### config.mk
export PLATFORM = ihp-sg13g2
export DESIGN_NAME = imager_crop
export DESIGN_NICKNAME = d
export VERILOG_FILES = /design/src/rtl/imager_crop_pkg.sv /design/src/rtl/imager_crop_window.sv /design/src/rtl/imager_crop.sv
export SDC_FILE = /design/constraint.sdc
export NUM_CORES = 1
export LEC_CHECK = 0
export BUFFER_PORTS_ARGS = -buffer_cell sg13g2_buf_4
export CORE_UTILIZATION = 35
export CTS_BUF_LIST = sg13g2_buf_8 sg13g2_buf_16
export DETAILED_ROUTE_END_ITERATION = 6
export GPL_TIMING_DRIVEN = 0
export SETUP_SLACK_MARGIN = 0.3
export SYNTH_ARGS = -nofsm -noshare
export SYNTH_HDL_FRONTEND = slang
export SYNTH_SLANG_ARGS = --single-unit
### constraint.sdc
create_clock -name clk -period 5.2 [get_ports clk]
set_input_delay 0.52 -clock clk [delete_from_list [all_inputs] [get_ports clk]]
set_output_delay 0.52 -clock clk [all_outputs]
set_load 0.05 [all_outputs]
### src/rtl/imager_crop_pkg.sv
// Shared definitions for the imager crop stage: stream dtype codes (same
// values as the receiver's dtypes.v) and the crop state encodings.
// Optional statistics outputs are enabled with the IMAGER_CROP_STATS_EN macro.
package imager_crop_pkg;

    localparam int DTYPE_WIDTH = 4;

    localparam logic [DTYPE_WIDTH-1:0] DT_FRAME_START  = 4'd1;
    localparam logic [DTYPE_WIDTH-1:0] DT_FRAME_END    = 4'd2;
    localparam logic [DTYPE_WIDTH-1:0] DT_ROW_START    = 4'd3;
    localparam logic [DTYPE_WIDTH-1:0] DT_ROW_END      = 4'd4;
    localparam logic [DTYPE_WIDTH-1:0] DT_PIXEL        = 4'd5;
    localparam logic [DTYPE_WIDTH-1:0] DT_HEADER_START = 4'd6;
    localparam logic [DTYPE_WIDTH-1:0] DT_HEADER       = 4'd7;
    localparam logic [DTYPE_WIDTH-1:0] DT_HEADER_END   = 4'd8;

    typedef enum logic [1:0] {
        IMAGER_CROP_IDLE  = 2'd0,
        IMAGER_CROP_NOROW = 2'd1,
        IMAGER_CROP_INROW = 2'd2
    } crop_state_e;

    // True for the word types that only make sense inside a frame.
    function automatic logic dtype_is_row(input logic [DTYPE_WIDTH-1:0] dt);
        return (dt == DT_ROW_START) || (dt == DT_ROW_END) || (dt == DT_PIXEL);
    endfunction

endpackage

### src/rtl/imager_crop_window.sv
// Shadow window registers plus the row/column keep compare.
// The end bounds are one bit wider than the counters so start+size never wraps.
module imager_crop_window #(
    parameter int DIM_WIDTH = 16
) (
    input  logic                 clk,
    input  logic                 resetb,
    input  logic                 i_load,
    input  logic [DIM_WIDTH-1:0] i_win_row,
    input  logic [DIM_WIDTH-1:0] i_win_col,
    input  logic [DIM_WIDTH-1:0] i_win_rows,
    input  logic [DIM_WIDTH-1:0] i_win_cols,
    input  logic [DIM_WIDTH-1:0] i_row_cnt,
    input  logic [DIM_WIDTH-1:0] i_col_cnt,
    output logic                 o_keep_row,
    output logic                 o_keep_px,
    output logic [DIM_WIDTH-1:0] o_r0
);

    logic [DIM_WIDTH-1:0] r_r0;
    logic [DIM_WIDTH-1:0] r_c0;
    logic [DIM_WIDTH:0]   r_r1;
    logic [DIM_WIDTH:0]   r_c1;

    // Capture the window once per frame so mid-frame config edits are ignored.
    always_ff @(posedge clk or negedge resetb) begin
        if (!resetb) begin
            r_r0 <= '0;
            r_c0 <= '0;
            r_r1 <= '0;
            r_c1 <= '0;
        end else if (i_load) begin
            r_r0 <= i_win_row;
            r_c0 <= i_win_col;
            r_r1 <= {1'b0, i_win_row} + {1'b0, i_win_rows};
            r_c1 <= {1'b0, i_win_col} + {1'b0, i_win_cols};
        end
    end

    assign o_keep_row = (i_row_cnt >= r_r0) && ({1'b0, i_row_cnt} < r_r1);
    assign o_keep_px  = o_keep_row && (i_col_cnt >= r_c0) && ({1'b0, i_col_cnt} < r_c1);
    assign o_r0       = r_r0;

endmodule

### src/rtl/imager_crop.sv
// Crops the tagged pixel stream to a programmable window with one clock of
// latency. Framing and header words pass; out-of-window rows/pixels are
// dropped and kept row numbers are renumbered from zero.
// Define IMAGER_CROP_STATS_EN to add the out_rows/out_cols statistics outputs.
module imager_crop
    import imager_crop_pkg::*;
#(
    parameter int DATA_WIDTH = 16,
    parameter int DIM_WIDTH  = 16
) (
    input  logic                   clk,
    input  logic                   resetb,
    input  logic                   enable,
    input  logic [DIM_WIDTH-1:0]   win_row,
    input  logic [DIM_WIDTH-1:0]   win_col,
    input  logic [DIM_WIDTH-1:0]   win_rows,
    input  logic [DIM_WIDTH-1:0]   win_cols,
    input  logic                   dvi,
    input  logic [DTYPE_WIDTH-1:0] dtypei,
    input  logic [DATA_WIDTH-1:0]  datai,
`ifdef IMAGER_CROP_STATS_EN
    output logic [DIM_WIDTH-1:0]   out_rows,
    output logic [DIM_WIDTH-1:0]   out_cols,
`endif
    output logic                   dvo,
    output logic [DTYPE_WIDTH-1:0] dtypeo,
    output logic [DATA_WIDTH-1:0]  datao
);

    localparam logic [DIM_WIDTH-1:0] ONE_DIM = {{(DIM_WIDTH-1){1'b0}}, 1'b1};

    crop_state_e            r_state, w_state_nxt;
    logic [DIM_WIDTH-1:0]   r_row_cnt, w_row_nxt;
    logic [DIM_WIDTH-1:0]   r_col_cnt, w_col_nxt;
    logic                   r_en_s, w_en_nxt;
    logic                   r_dvo;
    logic [DTYPE_WIDTH-1:0] r_dtypeo;
    logic [DATA_WIDTH-1:0]  r_datao;
    logic                   w_load, w_pass;
    logic [DATA_WIDTH-1:0]  w_out_data, w_rel_data;
    logic [DIM_WIDTH-1:0]   w_col_eff, w_r0, w_row_rel;
    logic                   w_keep_row, w_keep_px;

    // A pixel arriving with no open row starts an implicit row at column 0.
    assign w_col_eff = (r_state == IMAGER_CROP_NOROW) ? '0 : r_col_cnt;
    assign w_row_rel = r_row_cnt - w_r0;

    generate
        if (DATA_WIDTH == DIM_WIDTH) begin : g_rel_eq
            assign w_rel_data = w_row_rel;
        end else if (DATA_WIDTH > DIM_WIDTH) begin : g_rel_ext
            assign w_rel_data = {{(DATA_WIDTH-DIM_WIDTH){1'b0}}, w_row_rel};
        end else begin : g_rel_trunc
            assign w_rel_data = w_row_rel[DATA_WIDTH-1:0];
        end
    endgenerate

    imager_crop_window #(.DIM_WIDTH(DIM_WIDTH)) u_window (
        .clk        (clk),
        .resetb     (resetb),
        .i_load     (w_load),
        .i_win_row  (win_row),
        .i_win_col  (win_col),
        .i_win_rows (win_rows),
        .i_win_cols (win_cols),
        .i_row_cnt  (r_row_cnt),
        .i_col_cnt  (w_col_eff),
        .o_keep_row (w_keep_row),
        .o_keep_px  (w_keep_px),
        .o_r0       (w_r0)
    );

    // Next-state, counter and pass/drop decision for the word on the input.
    always_comb begin
        w_state_nxt = r_state;
        w_row_nxt   = r_row_cnt;
        w_col_nxt   = r_col_cnt;
        w_en_nxt    = r_en_s;
        w_load      = 1'b0;
        w_pass      = 1'b0;
        w_out_data  = datai;
        if (!dvi) begin
            w_pass = 1'b0;
        end else if ((r_state == IMAGER_CROP_IDLE) && dtype_is_row(dtypei)) begin
            w_pass = 1'b0;
        end else begin
            case (dtypei)
                DT_FRAME_START: begin
                    w_pass      = 1'b1;
                    w_load      = 1'b1;
                    w_en_nxt    = enable;
                    w_state_nxt = IMAGER_CROP_NOROW;
                    w_row_nxt   = '0;
                    w_col_nxt   = '0;
                end
                DT_FRAME_END: begin
                    w_pass      = 1'b1;
                    w_state_nxt = IMAGER_CROP_IDLE;
                end
                DT_ROW_START: begin
                    w_state_nxt = IMAGER_CROP_INROW;
                    w_col_nxt   = '0;
                    if (!r_en_s) begin
                        w_pass = 1'b1;
                    end else if (w_keep_row) begin
                        w_pass     = 1'b1;
                        w_out_data = w_rel_data;
                    end else begin
                        w_pass = 1'b0;
                    end
                end
                DT_PIXEL: begin
                    w_state_nxt = IMAGER_CROP_INROW;
                    w_col_nxt   = (&w_col_eff) ? w_col_eff : (w_col_eff + ONE_DIM);
                    w_pass      = !r_en_s || w_keep_px;
                end
                DT_ROW_END: begin
                    if (r_state == IMAGER_CROP_INROW) begin
                        w_pass      = !r_en_s || w_keep_row;
                        w_row_nxt   = (&r_row_cnt) ? r_row_cnt : (r_row_cnt + ONE_DIM);
                        w_state_nxt = IMAGER_CROP_NOROW;
                    end else begin
                        w_pass = 1'b0;
                    end
                end
                DT_HEADER_START, DT_HEADER, DT_HEADER_END: begin
                    w_pass = 1'b1;
                end
                default: begin
                    w_pass = 1'b1;
                end
            endcase
        end
    end

    // State, counters, enable shadow and the registered output word.
    always_ff @(posedge clk or negedge resetb) begin
        if (!resetb) begin
            r_state   <= IMAGER_CROP_IDLE;
            r_row_cnt <= '0;
            r_col_cnt <= '0;
            r_en_s    <= 1'b0;
            r_dvo     <= 1'b0;
            r_dtypeo  <= '0;
            r_datao   <= '0;
        end else begin
            r_state   <= w_state_nxt;
            r_row_cnt <= w_row_nxt;
            r_col_cnt <= w_col_nxt;
            r_en_s    <= w_en_nxt;
            r_dvo     <= w_pass;
            r_dtypeo  <= w_pass ? dtypei : '0;
            r_datao   <= w_pass ? w_out_data : '0;
        end
    end

    assign dvo    = r_dvo;
    assign dtypeo = r_dtypeo;
    assign datao  = r_datao;

`ifdef IMAGER_CROP_STATS_EN
    logic [DIM_WIDTH-1:0] r_kept_rows, r_cur_cols, r_out_rows, r_out_cols;
    logic                 w_row_open, w_kept_px;

    assign w_row_open = dvi && (r_state != IMAGER_CROP_IDLE) && (!r_en_s || w_keep_row) &&
                        ((dtypei == DT_ROW_START) ||
                         ((dtypei == DT_PIXEL) && (r_state == IMAGER_CROP_NOROW)));
    assign w_kept_px  = dvi && (dtypei == DT_PIXEL) && w_pass;

    // Per-frame kept-row count and kept-pixel count of the latest kept row,
    // published when FRAME_END goes out.
    always_ff @(posedge clk or negedge resetb) begin
        if (!resetb) begin
            r_kept_rows <= '0;
            r_cur_cols  <= '0;
            r_out_rows  <= '0;
            r_out_cols  <= '0;
        end else if (dvi && (dtypei == DT_FRAME_START)) begin
            r_kept_rows <= '0;
            r_cur_cols  <= '0;
        end else if (dvi && (dtypei == DT_FRAME_END)) begin
            r_out_rows <= r_kept_rows;
            r_out_cols <= r_cur_cols;
        end else begin
            if (w_row_open) begin
                r_kept_rows <= (&r_kept_rows) ? r_kept_rows : (r_kept_rows + ONE_DIM);
                r_cur_cols  <= w_kept_px ? ONE_DIM : '0;
            end else if (w_kept_px) begin
                r_cur_cols  <= (&r_cur_cols) ? r_cur_cols : (r_cur_cols + ONE_DIM);
            end
        end
    end

    assign out_rows = r_out_rows;
    assign out_cols = r_out_cols;
`endif

endmodule

== Word level (Yosys, flattened, before mapping) ==
Index checks and enable logic that the tools add are counted.

* Register bits after elaboration: 122
* Memory bits (writable): 0
* Memories: 0
* Input port bits: 88
* Bits in latches: 0
* Memory bits (read-only): 0
* Output and inout bits: 21

* Order comparisons: 4
* Reduce and logical (&&, ||, !) cells: 21
* Add/sub/neg operators: 5
* Mux-type cells: 24
* Divide/modulo/power cells: 0
* Shifts and indexed selects: 0
* Equality and inequality tests: 9
* $mul: 0
* Bitwise operators: 1

{| class="wikitable"
|+ Operators with widths
! kind !! count
|-
| 16-bit 2-to-1 mux || 10
|-
| 16-bit one-hot mux with 2 select lines || 2
|-
| 16-bit by 16-bit adder with 17-bit output || 2
|-
| 16-bit by 17-bit < comparator with 1-bit output || 2
|-
| 16-bit by 1-bit adder with 16-bit output, second input constant || 2
|-
| 16-bit greater-or-equal comparator || 2
|-
| 16-bit AND reduction || 2
|-
| 16-bit subtractor || 1
|-
| 4-bit by 2-bit == test with 1-bit output, second input constant || 2
|-
| 4-bit by 3-bit == test with 1-bit output, second input constant || 2
|-
| 1-bit 2-to-1 mux || 8
|-
| 2-bit one-hot mux with 4 select lines || 1
|-
| 3-bit AND reduction || 2
|-
| 5-bit AND reduction || 1
|-
| 4-bit by 1-bit == test with 1-bit output, second input constant || 1
|-
| 1-bit logical AND || 4
|-
| 1-bit logical OR || 4
|-
| 4-bit 2-to-1 mux || 1
|-
| 4-bit AND reduction || 1
|-
| 2-bit nonzero test || 2
|-
| 4-bit nonzero test || 1
|-
| 2-bit OR reduction || 2
|-
| 1-bit one-hot mux with 3 select lines || 1
|-
| 2-bit by 1-bit == test with 1-bit output, second input constant || 1
|-
| 7 further kinds || 7
|}

== Depth between registers and ports, before layout ==
Gate-level depths: netlist of the first run.

* Depth in word-level cells: 10
* Depth in mapped cells: 16
* Depth with buffers taken out: 10

== By module ==
From an unflattened synthesis of the first run, not the netlist that was laid out.

* Cell total of the unflattened synthesis: 1126
* Area, all modules: 15844.2 µm²

{| class="wikitable"
|+ Modules (own cells, without submodules)
! module !! cells each !! area each (µm²) !! seq. area each (µm²) !! instances
|-
| imager_crop_window || 638 || 8977.2 || 3233.3 || 1
|-
| imager_crop || 488 || 6867.0 || 2743.4 || 1
|}

== Worst setup path after synthesis of the first run ==
Ideal clock, no wire load.

* Path type: input-to-reg
* Start: in win_cols[0]
* End: reg u_window.r_c1[16]
* Stages: 11
* Arrival: 1.911 ns
* Path slack: 3.151 ns
* Path through: a21oi_2 -> o21ai_1 -> a221oi_1 -> nor4_2 -> or3_1 -> buf_2 -> nand4_1 -> and4_2 -> a221oi_1 -> o21ai_1 -> a221oi_1

* Word-level cells in the longest chain between the ends: 1

{| class="wikitable"
|+ Ends and longest elaborated chain
! item !! line !! text
|-
| start, declared || imager_crop.sv:17 || <nowiki>input logic [DIM_WIDTH-1:0] win_cols,</nowiki>
|-
| 16-bit by 16-bit adder with 17-bit output || imager_crop_window.sv:36 || <nowiki>r_c1 <= {1'b0, i_win_col} + {1'b0, i_win_cols};</nowiki>
|-
| end signal, assigned || imager_crop_window.sv:36 ||
|-
| end, declared || imager_crop_window.sv:23 || <nowiki>logic [DIM_WIDTH:0] r_c1;</nowiki>
|}

Every way passes these cells.
A chain may end at the register's enable or synchronous reset.

== Final worst setup path of the first run ==
* Start: reg r_state[1]
* End: reg r_datao[7] (netlist: datao[7])

* Word-level cells in the longest chain between the ends: 10
* Elaborated cells between the ends (all ways): 17
* Classes of those cells: 2 x order compare; 2 x eq/ne; 8 x mux; 5 x reduce/logical

{| class="wikitable"
|+ Ends and longest elaborated chain
! item !! line !! text
|-
| start, declared || imager_crop.sv:32 || <nowiki>crop_state_e r_state, w_state_nxt;</nowiki>
|-
| start signal, assigned || imager_crop.sv:147 || <nowiki>r_state <= w_state_nxt;</nowiki>
|-
| 2-bit by 1-bit == test with 1-bit output || imager_crop.sv:45 || <nowiki>assign w_col_eff = (r_state == IMAGER_CROP_NOROW) ? '0 : r_col_cnt;</nowiki>
|-
| 16-bit 2-to-1 mux || imager_crop.sv:45 ||
|-
| 16-bit greater-or-equal comparator || imager_crop_window.sv:41 || <nowiki>assign o_keep_px = o_keep_row && (i_col_cnt >= r_c0) && ({1'b0, i_col_cnt} < r_c1);</nowiki>
|-
| 1-bit logical AND (2 in a row) || imager_crop_window.sv:41 ||
|-
| 1-bit logical OR || imager_crop.sv:115 || <nowiki>w_pass = !r_en_s || w_keep_px;</nowiki>
|-
| 1-bit one-hot mux with 3 select lines || imager_crop.sv:87 || <nowiki>case (dtypei)</nowiki>
|-
| 1-bit 2-to-1 mux || imager_crop.sv:84 || <nowiki>end else if ((r_state == IMAGER_CROP_IDLE) && dtype_is_row(dtypei)) begin</nowiki>
|-
| 1-bit 2-to-1 mux || imager_crop.sv:82 || <nowiki>if (!dvi) begin</nowiki>
|-
| 16-bit 2-to-1 mux (*) || imager_crop.sv:153 || <nowiki>r_datao <= w_pass ? w_out_data : '0;</nowiki>
|-
| end signal, assigned || imager_crop.sv:153 ||
|-
| end, declared || imager_crop.sv:38 || <nowiki>logic [DATA_WIDTH-1:0] r_datao;</nowiki>
|}

Mark *: on every way between the ends. The rest lies on a longest branch, timed or not.

==> results of run 1 <==
## flip-flops by register name (all words and copies together), names as in the netlist
register / count
r_col_cnt: 16
r_en_s: 1
datao: 16
u_window.r_r1: 17
r_row_cnt: 16
u_window.r_c0: 16
u_window.o_r0: 16
dvo: 1
r_state: 2
dtypeo: 4
u_window.r_c1: 17
## Yosys cell counts (29+ instances only)
| cell type | n | area (µm²) |
|---|---|---|
| a21oi_1 | 78 | 707.6 |
| a22oi_1 | 32 | 347.2 |
| buf_1 | 52 | 377.4 |
| dfrbpq_1 | 122 | 5977 |
| inv_1 | 64 | 348.4 |
| mux2_1 | 29 | 526.2 |
| nand2_1 | 110 | 798.3 |
| nand2b_1 | 40 | 362.9 |
| nand3_1 | 36 | 326.6 |
| nor2_1 | 93 | 675.0 |
| o21ai_1 | 149 | 1352 |
| xnor2_1 | 70 | 1016 |
## layer usage
layer	part of all wire, %	vias up	GRT usage, %	routed length (µm)
Metal4	3.1	0	0.04262	1121
Metal2	52	3816	19.38	18780
Metal3	45	181	12.62	16190
Metal1	-	4386	-	-
Metal5	0	-	0	0
## logic make-up after synthesis
logic type             count (synthesis)  share of synthesized area [%]
AO/OA/AOI/OAI                        302                          19.04
AND/OR/NAND/NOR                      432                          24.06
XOR/XNOR                              91                          8.367
flip-flops                           122                          37.86
multiplexers                          29                          3.333
buffers and inverters                151                          7.345
## final timing paths
path | cells past startpoint | end | slack, ns | from
worst max-delay path | 15 | datao[7]$_DFF_PN0_ | 2.54 | r_state[1]$_DFFE_PN0P_
worst min-delay path | 2 | u_window.r_r1[5]$_DFFE_PN0P_ | 0.28 | u_window.r_r1[5]$_DFFE_PN0P_
worst max register to register | 15 | datao[7]$_DFF_PN0_ | 2.54 | r_state[1]$_DFFE_PN0P_
worst min register to register | 2 | u_window.r_r1[5]$_DFFE_PN0P_ | 0.28 | u_window.r_r1[5]$_DFFE_PN0P_
max in group asynchronous | 4 | datao[1]$_DFF_PN0_ | 4.06 | resetb
min in group asynchronous | 2 | u_window.r_c1[13]$_DFFE_PN0P_ | 0.53 | resetb
## per-stage QoR
step                hold WS [ns]  cell area (µm²)
floorplan                 0.2624            15790
global placement          0.2757            17110
detailed placement        0.2771            17580
CTS                       0.2840            19120
global route              0.2844            19120
finish                    0.2812            19120
## layout by cell type (no fill, tap or decap), types with 40 or more instances in the layout
cell	count
buf_4	99
o21ai_1	149
a21oi_1	78
buf_1	117
nand2_1	110
nor2_1	93
xnor2_1	70
dfrbpq_1	122
inv_1	70
nand2b_1	40
## final cells by class
type	instances	area (µm²)	share of cell area, %
multi-input cells	854	8651	45.25
flip-flops and latches	122	5977	31.26
repair buffers	156	1793	9.377
clock buffers	49	1504	7.868
plain buffers	87	811.0	4.243
inverters	64	348.4	1.822
clock inverters	6	32.66	0.1708
## worst min-delay path: cells and delay by family (launching register included)
family	cells	cell delay, ns
flip-flops	1	0.17
AO/OA/AOI/OAI	1	0.04
AND/OR/NAND/NOR	1	0.04
## power groups by stage
| stage | Combinational (W) | Sequential, W | Clock, W |
|---|---|---|---|
| after floorplan | 0.000465 | 0.00162 | 0 |
| after global placement | 0.000657 | 0.00162 | 0 |
| after detailed placement | 0.000681 | 0.00163 | 0 |
| after CTS | 0.000685 | 0.00162 | 0.00129 |
| after global routing | 0.000761 | 0.00163 | 0.00135 |
| final | 0.000687 | 0.00162 | 0.00128 |
==> flow_summary.yaml, run 1 <==
routing:
  drtIter0Drc: 421
  wl_mm: 36.08
  drc: 0
  vias: 8383
  ant_nets: 0
  via_per_inst: 6.265
  routedWlPerCell_um: 26.97
  first_pass_iters: 4
setup_path:
  cp_slowest_cell: "dfrbpq_1"
  startpoint_type: "register"
  crit_required_ns: 5.41
  slowest_delay_ns: 0.26
  path_delay_family: "buffers and inverters"
  cp-end-kind: "register"
  path_max_fanout: 8
  arrival_ns: 2.87
  critPathKind: "reg2reg"
  crit_buf_inv: 6
  critical_path.most_common_cell: "buf_1"
  path_cells: "nand2b_2 > buf_2 > buf_1 > buf_2 > buf_1 > nand3_1 > nand2_1 > nand4_1 > nor3_1 > a22oi_1 > o21ai_1 > nand4_1 > buf_4 > buf_1 > a221oi_1"
timing:
  tightest_slew_ns: 0.5528
  hold_violations: 0
  max_slew_margin_pct: 77.95
  drv_slew: 0
  skew_ns: 0.01105
  max_freq_mhz: 376.3
  finalSetupViolCount: 0
  fin_setup_tns_ns: 0
  finalWorstSetupSlack_ns: 2.543
  drv_fanout: 1
  rsz0062_at_grt: "false"
  fin_crit_sh_pct: 51.10
  finalCriticalPeriod_ns: 2.657
logic_synthesis:
  synthCells: 1127
  ys_ff_latch: 122
  synth_cell_types: 38
  ys_warn_count: 1
  synth_ff_type: "dfrbpq_1"
  ys_seq_area_share_pct: 37.86
  syn_area_per_cell_um2: 14.01
  syn_nets: 1215
  netlist_area_mm2: 0.01579
floorplan:
  core_region_area_mm2: 0.04401
  die_x_um: 247.4
  nWellTaps: 0
  die-height_um: 247.4
  start_util_pct: 35.87
  io_pins: 109
  core.rowCount: 55
  dieArea_mm2: 0.06120
power_and_ir_drop:
  power.switching_w: 0.0008440
  swShare_pct: 23.53
  vdd_drop_max_mv: 2.294
  power.share.clock_pct: 35.8
  leakage_nw: 1672
  pwr-share-comb_pct: 19.2
  p_seq_share_pct: 45.0
  total_power_w: 0.003586
  powerDensity_mw_per_mm2: 187.6
  p_int_w: 0.002740
finish:
  nFillCells: 2731
  nets: 1422
  post-route-util_pct: 43.44
  antenna_cells: 0
  final_layout_size_suffix_gt1_share_pct: 14.20
  syn2layout_area_growth_pct: 21.09
  fin_cells: 1338
clocking:
  clk_latency_ns: 0.37
  cts.sinks: 122
  h-tree-depth: 5
  clk_pin_slew_worst_paths_ns: 0.02
  cts_resized: 0
  postCtsSetupBuffers: 0
  cts_tree: "built"
  cts-root-buf: "buf_8"
  clk_path_buf_depth: 3
  cts_hold_buf: 0
  cts_buffers: 49
placement:
  pre_cts_ws_ns: 2.459
  placed_cells: 1283
  dp_hpwl_mm: 28.98
  port_buffers: 91
  gp_routability_congestion: 0.4775
hold_path:
  min-delay-path-class: "reg2reg"
job:
  cap_violations: 0
global_route:
  grt_overflow: 0
  grt_pass1_vias: 8527
  grt_usage_pct: 7.840
  grt_max_degree: 17
  grt_pass1_wl_mm: 56.20
  antenna_found_initial: 0
outcome:
  status: "finished, violations left"
  violations: "fanout limit"
Power figures use the tool's default switching activity.
==> run 2: changes to the inputs <==
ABC_AREA = 1   (was default)
clock period = 2.3 ns   (was 5.2 ns; I/O delays follow)
==> run 2 against run 1 <==
Effect of this change: largest cell class unchanged; the flow finishes with violations (fanout limit, setup timing); final area increased by 4.0%; critical endpoint is now r_row_cnt[5]$_DFFE_PN0P_; global-route usage increased by 0.92 points; sequential share of layout area fell by 1.2 points.
==> flow_summary.yaml, run 2 <==
outcome:
  status: "finished, violations left"
  violations: "fanout limit, setup timing"
finish:
  nets: 1567
  post-route-util_pct: 49.20
  fin_cells: 1483
  final_layout_size_suffix_gt1_share_pct: 22.05
  final_common_cell: "nand2_1"
  largestRegisters: "u_window.r_c1 x17, u_window.r_r1 x17"
  syn2layout_area_growth_pct: 38.96
  layout_common_cells: "nand2_1 (245), buf_1 (181), inv_1 (134), dfrbpq_1 (119), buf_4 (114)"
  antenna_cells: 0
hold_path:
  min-delay-path-class: "in2reg"
  min_to: "u_window.o_r0[9]$_DFFE_PN0P_"
  hold_path_startpoint: "win_row[9]"
  min_path_cells: 3
clocking:
  clk_path_buf_depth: 3
  cts_tree: "built"
  clk_latency_ns: 0.37
  cts_hold_buf: 0
  cts.sinks: 122
  cts_buffers: 49
  h-tree-depth: 5
  cts-root-buf: "buf_8"
  clk_pin_slew_worst_paths_ns: 0.03
floorplan:
  core.rowCount: 53
  nWellTaps: 0
  die_x_um: 237.1
  io_pins: 109
  die-height_um: 237.1
  core_region_area_mm2: 0.04039
  start_util_pct: 35.41
  dieArea_mm2: 0.05624
logic_synthesis:
  synthTopCellsByCount: "nand2_1 (268), inv_1 (135), dfrbpq_1 (122), o21ai_1 (111), nor2_1 (83)"
  ys_seq_area_share_pct: 41.79
  syn_area_per_cell_um2: 13.07
  synth.most_common_cell: "nand2_1"
  syn_nets: 1182
  synth_ff_type: "dfrbpq_1"
  ys_warn_count: 1
  synth_top_area_share_pct: 41.79
  synth_area_leaders: "dfrbpq_1 (42%), nand2_1 (14%), o21ai_1 (7.0%)"
  netlist_area_mm2: 0.01430
  synth_cell_types: 33
  synthCells: 1094
  ys_ff_latch: 122
  synth_top_area_cell: "dfrbpq_1"
setup_path:
  timing.rr.end: "r_row_cnt[5]$_DFFE_PN0P_"
  critical_path.most_common_cell: "buf_2"
  cp-startpoint: "r_row_cnt[2]$_DFFE_PN0P_"
  arrival_ns: 2.81
  path_delay_family: "buffers and inverters"
  timing.rr.start: "r_row_cnt[2]$_DFFE_PN0P_"
  cp-end-kind: "register"
  worstRegToRegCells: 32
  startpoint_type: "register"
  ff2ff_setup_slack_ns: -0.26
  critPathKind: "reg2reg"
  crit_required_ns: 2.55
  slowest_delay_ns: 0.19
  crit_buf_inv: 27
  cp_slowest_cell: "dfrbpq_2"
  path_max_fanout: 3
timing:
  drv_slew: 0
  holdWs_ns: 0.03479
  rsz0062_at_grt: "true"
  tightest_slew_ns: 0.3374
  drv_fanout: 1
  finalCriticalPeriod_ns: 2.565
  finalSetupViolCount: 12
  max_slew_margin_pct: 86.55
  max_freq_mhz: 389.9
  fin_crit_sh_pct: 111.5
  fin_setup_tns_ns: -1.474
  hold_violations: 0
  skew_ns: 0.007187
  finalWorstSetupSlack_ns: -0.2649
power_and_ir_drop:
  leakage_nw: 1442
  vdd_drop_max_mv: 19.47
  powerDensity_mw_per_mm2: 439.5
routing:
  via_per_inst: 5.784
  first_pass_iters: 4
  ant_nets: 0
  drc: 0
  routedWlPerCell_um: 25.77
  vias: 8577
  wl_mm: 38.22
  drtIter0Drc: 531
job:
  cap_violations: 0
global_route:
  grt_pass1_vias: 8455
  grt_pass1_wl_mm: 56.71
  antenna_found_initial: 0
  grt_max_degree: 17
  grt_overflow: 0
  grt_usage_pct: 8.764
placement:
  dp_hpwl_mm: 27.21
  placed_cells: 1248
  port_buffers: 108
  gp_routability_congestion: 0.4814
-- run 2: layout make-up --
class,count,area [µm²]
clock inverter,6,32.66
multi-input combinational,788,7212
fill,2331,20520
buffer,33,442.7
clock buffer,49,1504
timing repair buffer,334,3803
inverter,151,896.3
sequential,122,5982
-- run 2: what timing repair did --
action,CTS,global route
resized for setup,76,76
setup buffers,163,16
endpoints found under the setup margin,74,108
pin swaps,26,20
-- run 2: cell families after synthesis --
kind of cell	share of synthesized area [%]
muxes	1.269
DFF	41.79
buffers and inverters	8.755
xor gates and xnor gates	5.278
and+or+nand+nor	29.51
AOI/OAI and AO/OA	13.39
-- run 2: worst reg2reg max path, delay by kind of cell, from the launching register on --
family                 cells  stage delay (ns)
buffers and inverters     27             1.89
flip-flops                 1             0.19
AND/OR/NAND/NOR            5             0.36
-- run 2: power by group --
| group | switching (W) | internal (W) | total, W |
|---|---|---|---|
| clock | 0.000840 | 0.00207 | 0.00291 |
| sequential | 0.000217 | 0.00358 | 0.00379 |
| combinational | 0.00117 | 0.000865 | 0.00203 |
-- run 2: metal layers --
layer / vias to the layer above / part of all wire (%) / GRT usage (%) / routed length [µm]
Metal1: 4366 / - / - / -
Metal2: 3861 / 49 / 21.16 / 18780
Metal3: 346 / 44 / 14.21 / 16950
Metal4: 4 / 6.4 / 0.3796 / 2460
Metal5: - / 0.073 / 0 / 28
-- run 2: how the worst max path moves through the flow --
stage,endpoint,slack (ns),cells past startpoint
after global placement,u_window.r_r1[0]$_DFFE_PN0P_,0.01,13
after detailed placement,u_window.r_c1[4]$_DFFE_PN0P_,-0.36,16
after CTS,dtypeo[0]$_DFF_PN0_,0.12,25
final,r_row_cnt[5]$_DFFE_PN0P_,-0.26,32
after global routing,r_row_cnt[8]$_DFFE_PN0P_,-0.38,30
after floorplan,datao[14]$_DFF_PN0_,0.47,22
-- run 2: per-stage QoR --
| step | worst slack [ns] | instance area, µm² | total power [W] |
|---|---|---|---|
| 2_1_floorplan | 0.4657 | 14300 | 0.005016 |
| 3_3_place_gp | 0.01046 | 15870 | 0.005502 |
| 3_5_place_dp | -0.3558 | 16200 | 0.005577 |
| 4_1_cts | 0.1222 | 19440 | 0.008627 |
| 5_1_grt | -0.3805 | 19870 | 0.009112 |
| 6_report | -0.2649 | 19870 | 0.008733 |
==> run 3: changes to the inputs <==
clock period = 2.62 ns   (was 2.3 ns; I/O delays follow)
==> run 3 against run 2 <==
Effect of this change: the run ends with fanout limit unresolved; combinational power is 18% lower; global-route usage is 0.92 points lower; flip-flop and latch count stayed put; clock-buffer cell count stayed put; die area stayed put; clock power is 12% lower; final cell count is 9.9% lower; via count is 10% lower; critical endpoint is now r_col_cnt[9]$_DFFE_PN0P_.
==> flow_summary.yaml, run 3 (synthesis gave the netlist of run 2 again) <==
finish:
  antenna_cells: 0
  fin_cells: 1336
  nets: 1420
  final_layout_size_suffix_gt1_share_pct: 20.06
  final_common_cell: "nand2_1"
  layout_common_cells: "nand2_1 (258), inv_1 (137), dfrbpq_1 (119), buf_4 (112), o21ai_1 (111)"
  largestRegisters: "u_window.r_c1 x17, u_window.r_r1 x17"
  syn2layout_area_growth_pct: 28.38
outcome:
  status: "finished, violations left"
  violations: "fanout limit"
routing:
  ant_nets: 0
  drtIter0Drc: 423
  metal2_length_mm: 16.96
  route.metal4.wl_um: 941
  first_pass_iters: 4
  via_per_inst: 5.749
  vias: 7681
  wl_mm: 33.76
  metal3_length_mm: 15.83
  drc: 0
  routedWlPerCell_um: 25.27
global_route:
  use_metal2_pct: 18.34
  grt_usage_pct: 7.840
  antenna_found_initial: 0
  grtUsagemetal3_pct: 13.45
  grt_pass1_vias: 7699
  grt_overflow: 0
  grt_pass1_wl_mm: 50.69
  grt-busiest-layer: "Metal2"
  grt_max_degree: 17
  metal4_usage_pct: 0
setup_path:
  critPathKind: "reg2reg"
  arrival_ns: 2.41
  crit_required_ns: 2.85
  path_delay_family: "simple AND/OR/NAND/NOR gates"
  startpoint_type: "register"
  slowest_delay_ns: 0.20
  critical_path.most_common_cell: "nor2_2"
  cp_slowest_cell: "dfrbpq_2"
  path_max_fanout: 8
  crit_buf_inv: 9
  cp-end-kind: "register"
clocking:
  cts.sinks: 122
  cts-root-buf: "buf_8"
  clk_pin_slew_worst_paths_ns: 0.02
  cts_hold_buf: 0
  clk_path_buf_depth: 3
  cts_tree: "built"
  clk_latency_ns: 0.37
  cts_buffers: 49
  h-tree-depth: 5
placement:
  placed_cells: 1248
  pre_cts_ws_ns: -0.06775
  dp_hpwl_mm: 27.21
  gp_routability_congestion: 0.4814
  port_buffers: 108
floorplan:
  start_util_pct: 35.41
  dieArea_mm2: 0.05624
  io_pins: 109
  core_region_area_mm2: 0.04039
  die-height_um: 237.1
  nWellTaps: 0
  die_x_um: 237.1
  core.rowCount: 53
timing:
  finalCriticalPeriod_ns: 2.183
  rsz0062_at_grt: "true"
  drv_fanout: 1
  tightest_slew_ns: 0.3232
  skew_ns: 0.006140
  hold_violations: 0
  fin_crit_sh_pct: 83.34
  drv_slew: 0
  max_freq_mhz: 458.0
  max_slew_margin_pct: 87.11
  finalWorstSetupSlack_ns: 0.4366
  holdWs_ns: 0.06664
  finalSetupViolCount: 0
  fin_setup_tns_ns: 0
job:
  cap_violations: 0
power_and_ir_drop:
  total_power_w: 0.007530
  leakage_nw: 1502
  vdd_drop_max_mv: 10.19
  powerDensity_mw_per_mm2: 410.1
hold_path:
  min-delay-path-class: "in2reg"
run 3: changes by cell type in the layout (fill, tap and decap cells not counted), moves of 6 or more:
cell	previous run	this run
nand2_1	245	258
buf_16	26	20
buf_1	181	81
nand2_2	33	20
buf_2	44	11
buf_8	51	45
run 3: cell type report:
type                            count  area (µm²)
Timing Repair Buffer              187        2362
Inverter                          151       883.6
Clock buffer                       49        1504
Clock inverter                      6       32.66
Sequential cell                   122        5982
Buffer                             33       415.5
Fill cell                        2476       22030
Multi-Input combinational cell    788        7180
run 3: worst paths after layout:
check / from / endpoint / slack, ns / cells after the start
worst max-delay path: r_state[1]$_DFFE_PN0P_ / r_col_cnt[9]$_DFFE_PN0P_ / 0.44 / 26
worst min-delay path: win_row[8] / u_window.o_r0[8]$_DFFE_PN0P_ / 0.07 / 3
worst max register to register: r_state[1]$_DFFE_PN0P_ / r_col_cnt[9]$_DFFE_PN0P_ / 0.44 / 26
worst min register to register: u_window.r_r1[16]$_DFFE_PN0P_ / u_window.r_r1[16]$_DFFE_PN0P_ / 0.29 / 2
max in group asynchronous: resetb / datao[10]$_DFF_PN0_ / 1.76 / 4
min in group asynchronous: resetb / u_window.r_c1[4]$_DFFE_PN0P_ / 0.37 / 3
run 3: through the flow:
step | instance area (µm²) | utilization, %
3_3_place_gp | 15870 | 39.29
3_5_place_dp | 16200 | 40.12
6_report | 18360 | 45.46
4_1_cts | 17820 | 44.12
2_1_floorplan | 14300 | -
5_1_grt | 18360 | 45.46
run 3: timing repair:
action                     in CTS  in global routing
gates resized for setup        15                 58
pin swaps                       3                 17
setup buffers                   5                 27
setup endpoints to repair      32                 76
run 3: power by group:
group	internal, W	total [W]	switching (W)
clock	0.00181	0.00255	0.000732
sequential	0.00314	0.00333	0.000187
combinational	0.000699	0.00166	0.000956
run 3: worst register-to-register path, stage by stage, from the launching register on:
cell	delay, ns
dfrbpq_2	0.20
inv_2	0.05
nand2_2	0.03
nand2_2	0.08
nor2_2	0.09
inv_2	0.05
nor3_2	0.14
nand2_2	0.10
nor2_2	0.08
nand2_2	0.07
nor2_2	0.08
nand2_2	0.08
nor2_2	0.10
inv_2	0.05
nor3_2	0.06
inv_1	0.06
nor2_2	0.07
inv_2	0.04
nor2_2	0.06
inv_2	0.04
nor2_2	0.07
inv_2	0.04
nor2_2	0.11
buf_8	0.10
buf_8	0.08
o21ai_1	0.06
o21ai_1	0.06
run 3: routing by layer:
layer / vias to the layer above / share of wire (%)
Metal5: - / 0.095
Metal4: 6 / 2.8
Metal1: 4064 / -
Metal3: 156 / 47
Metal2: 3455 / 50
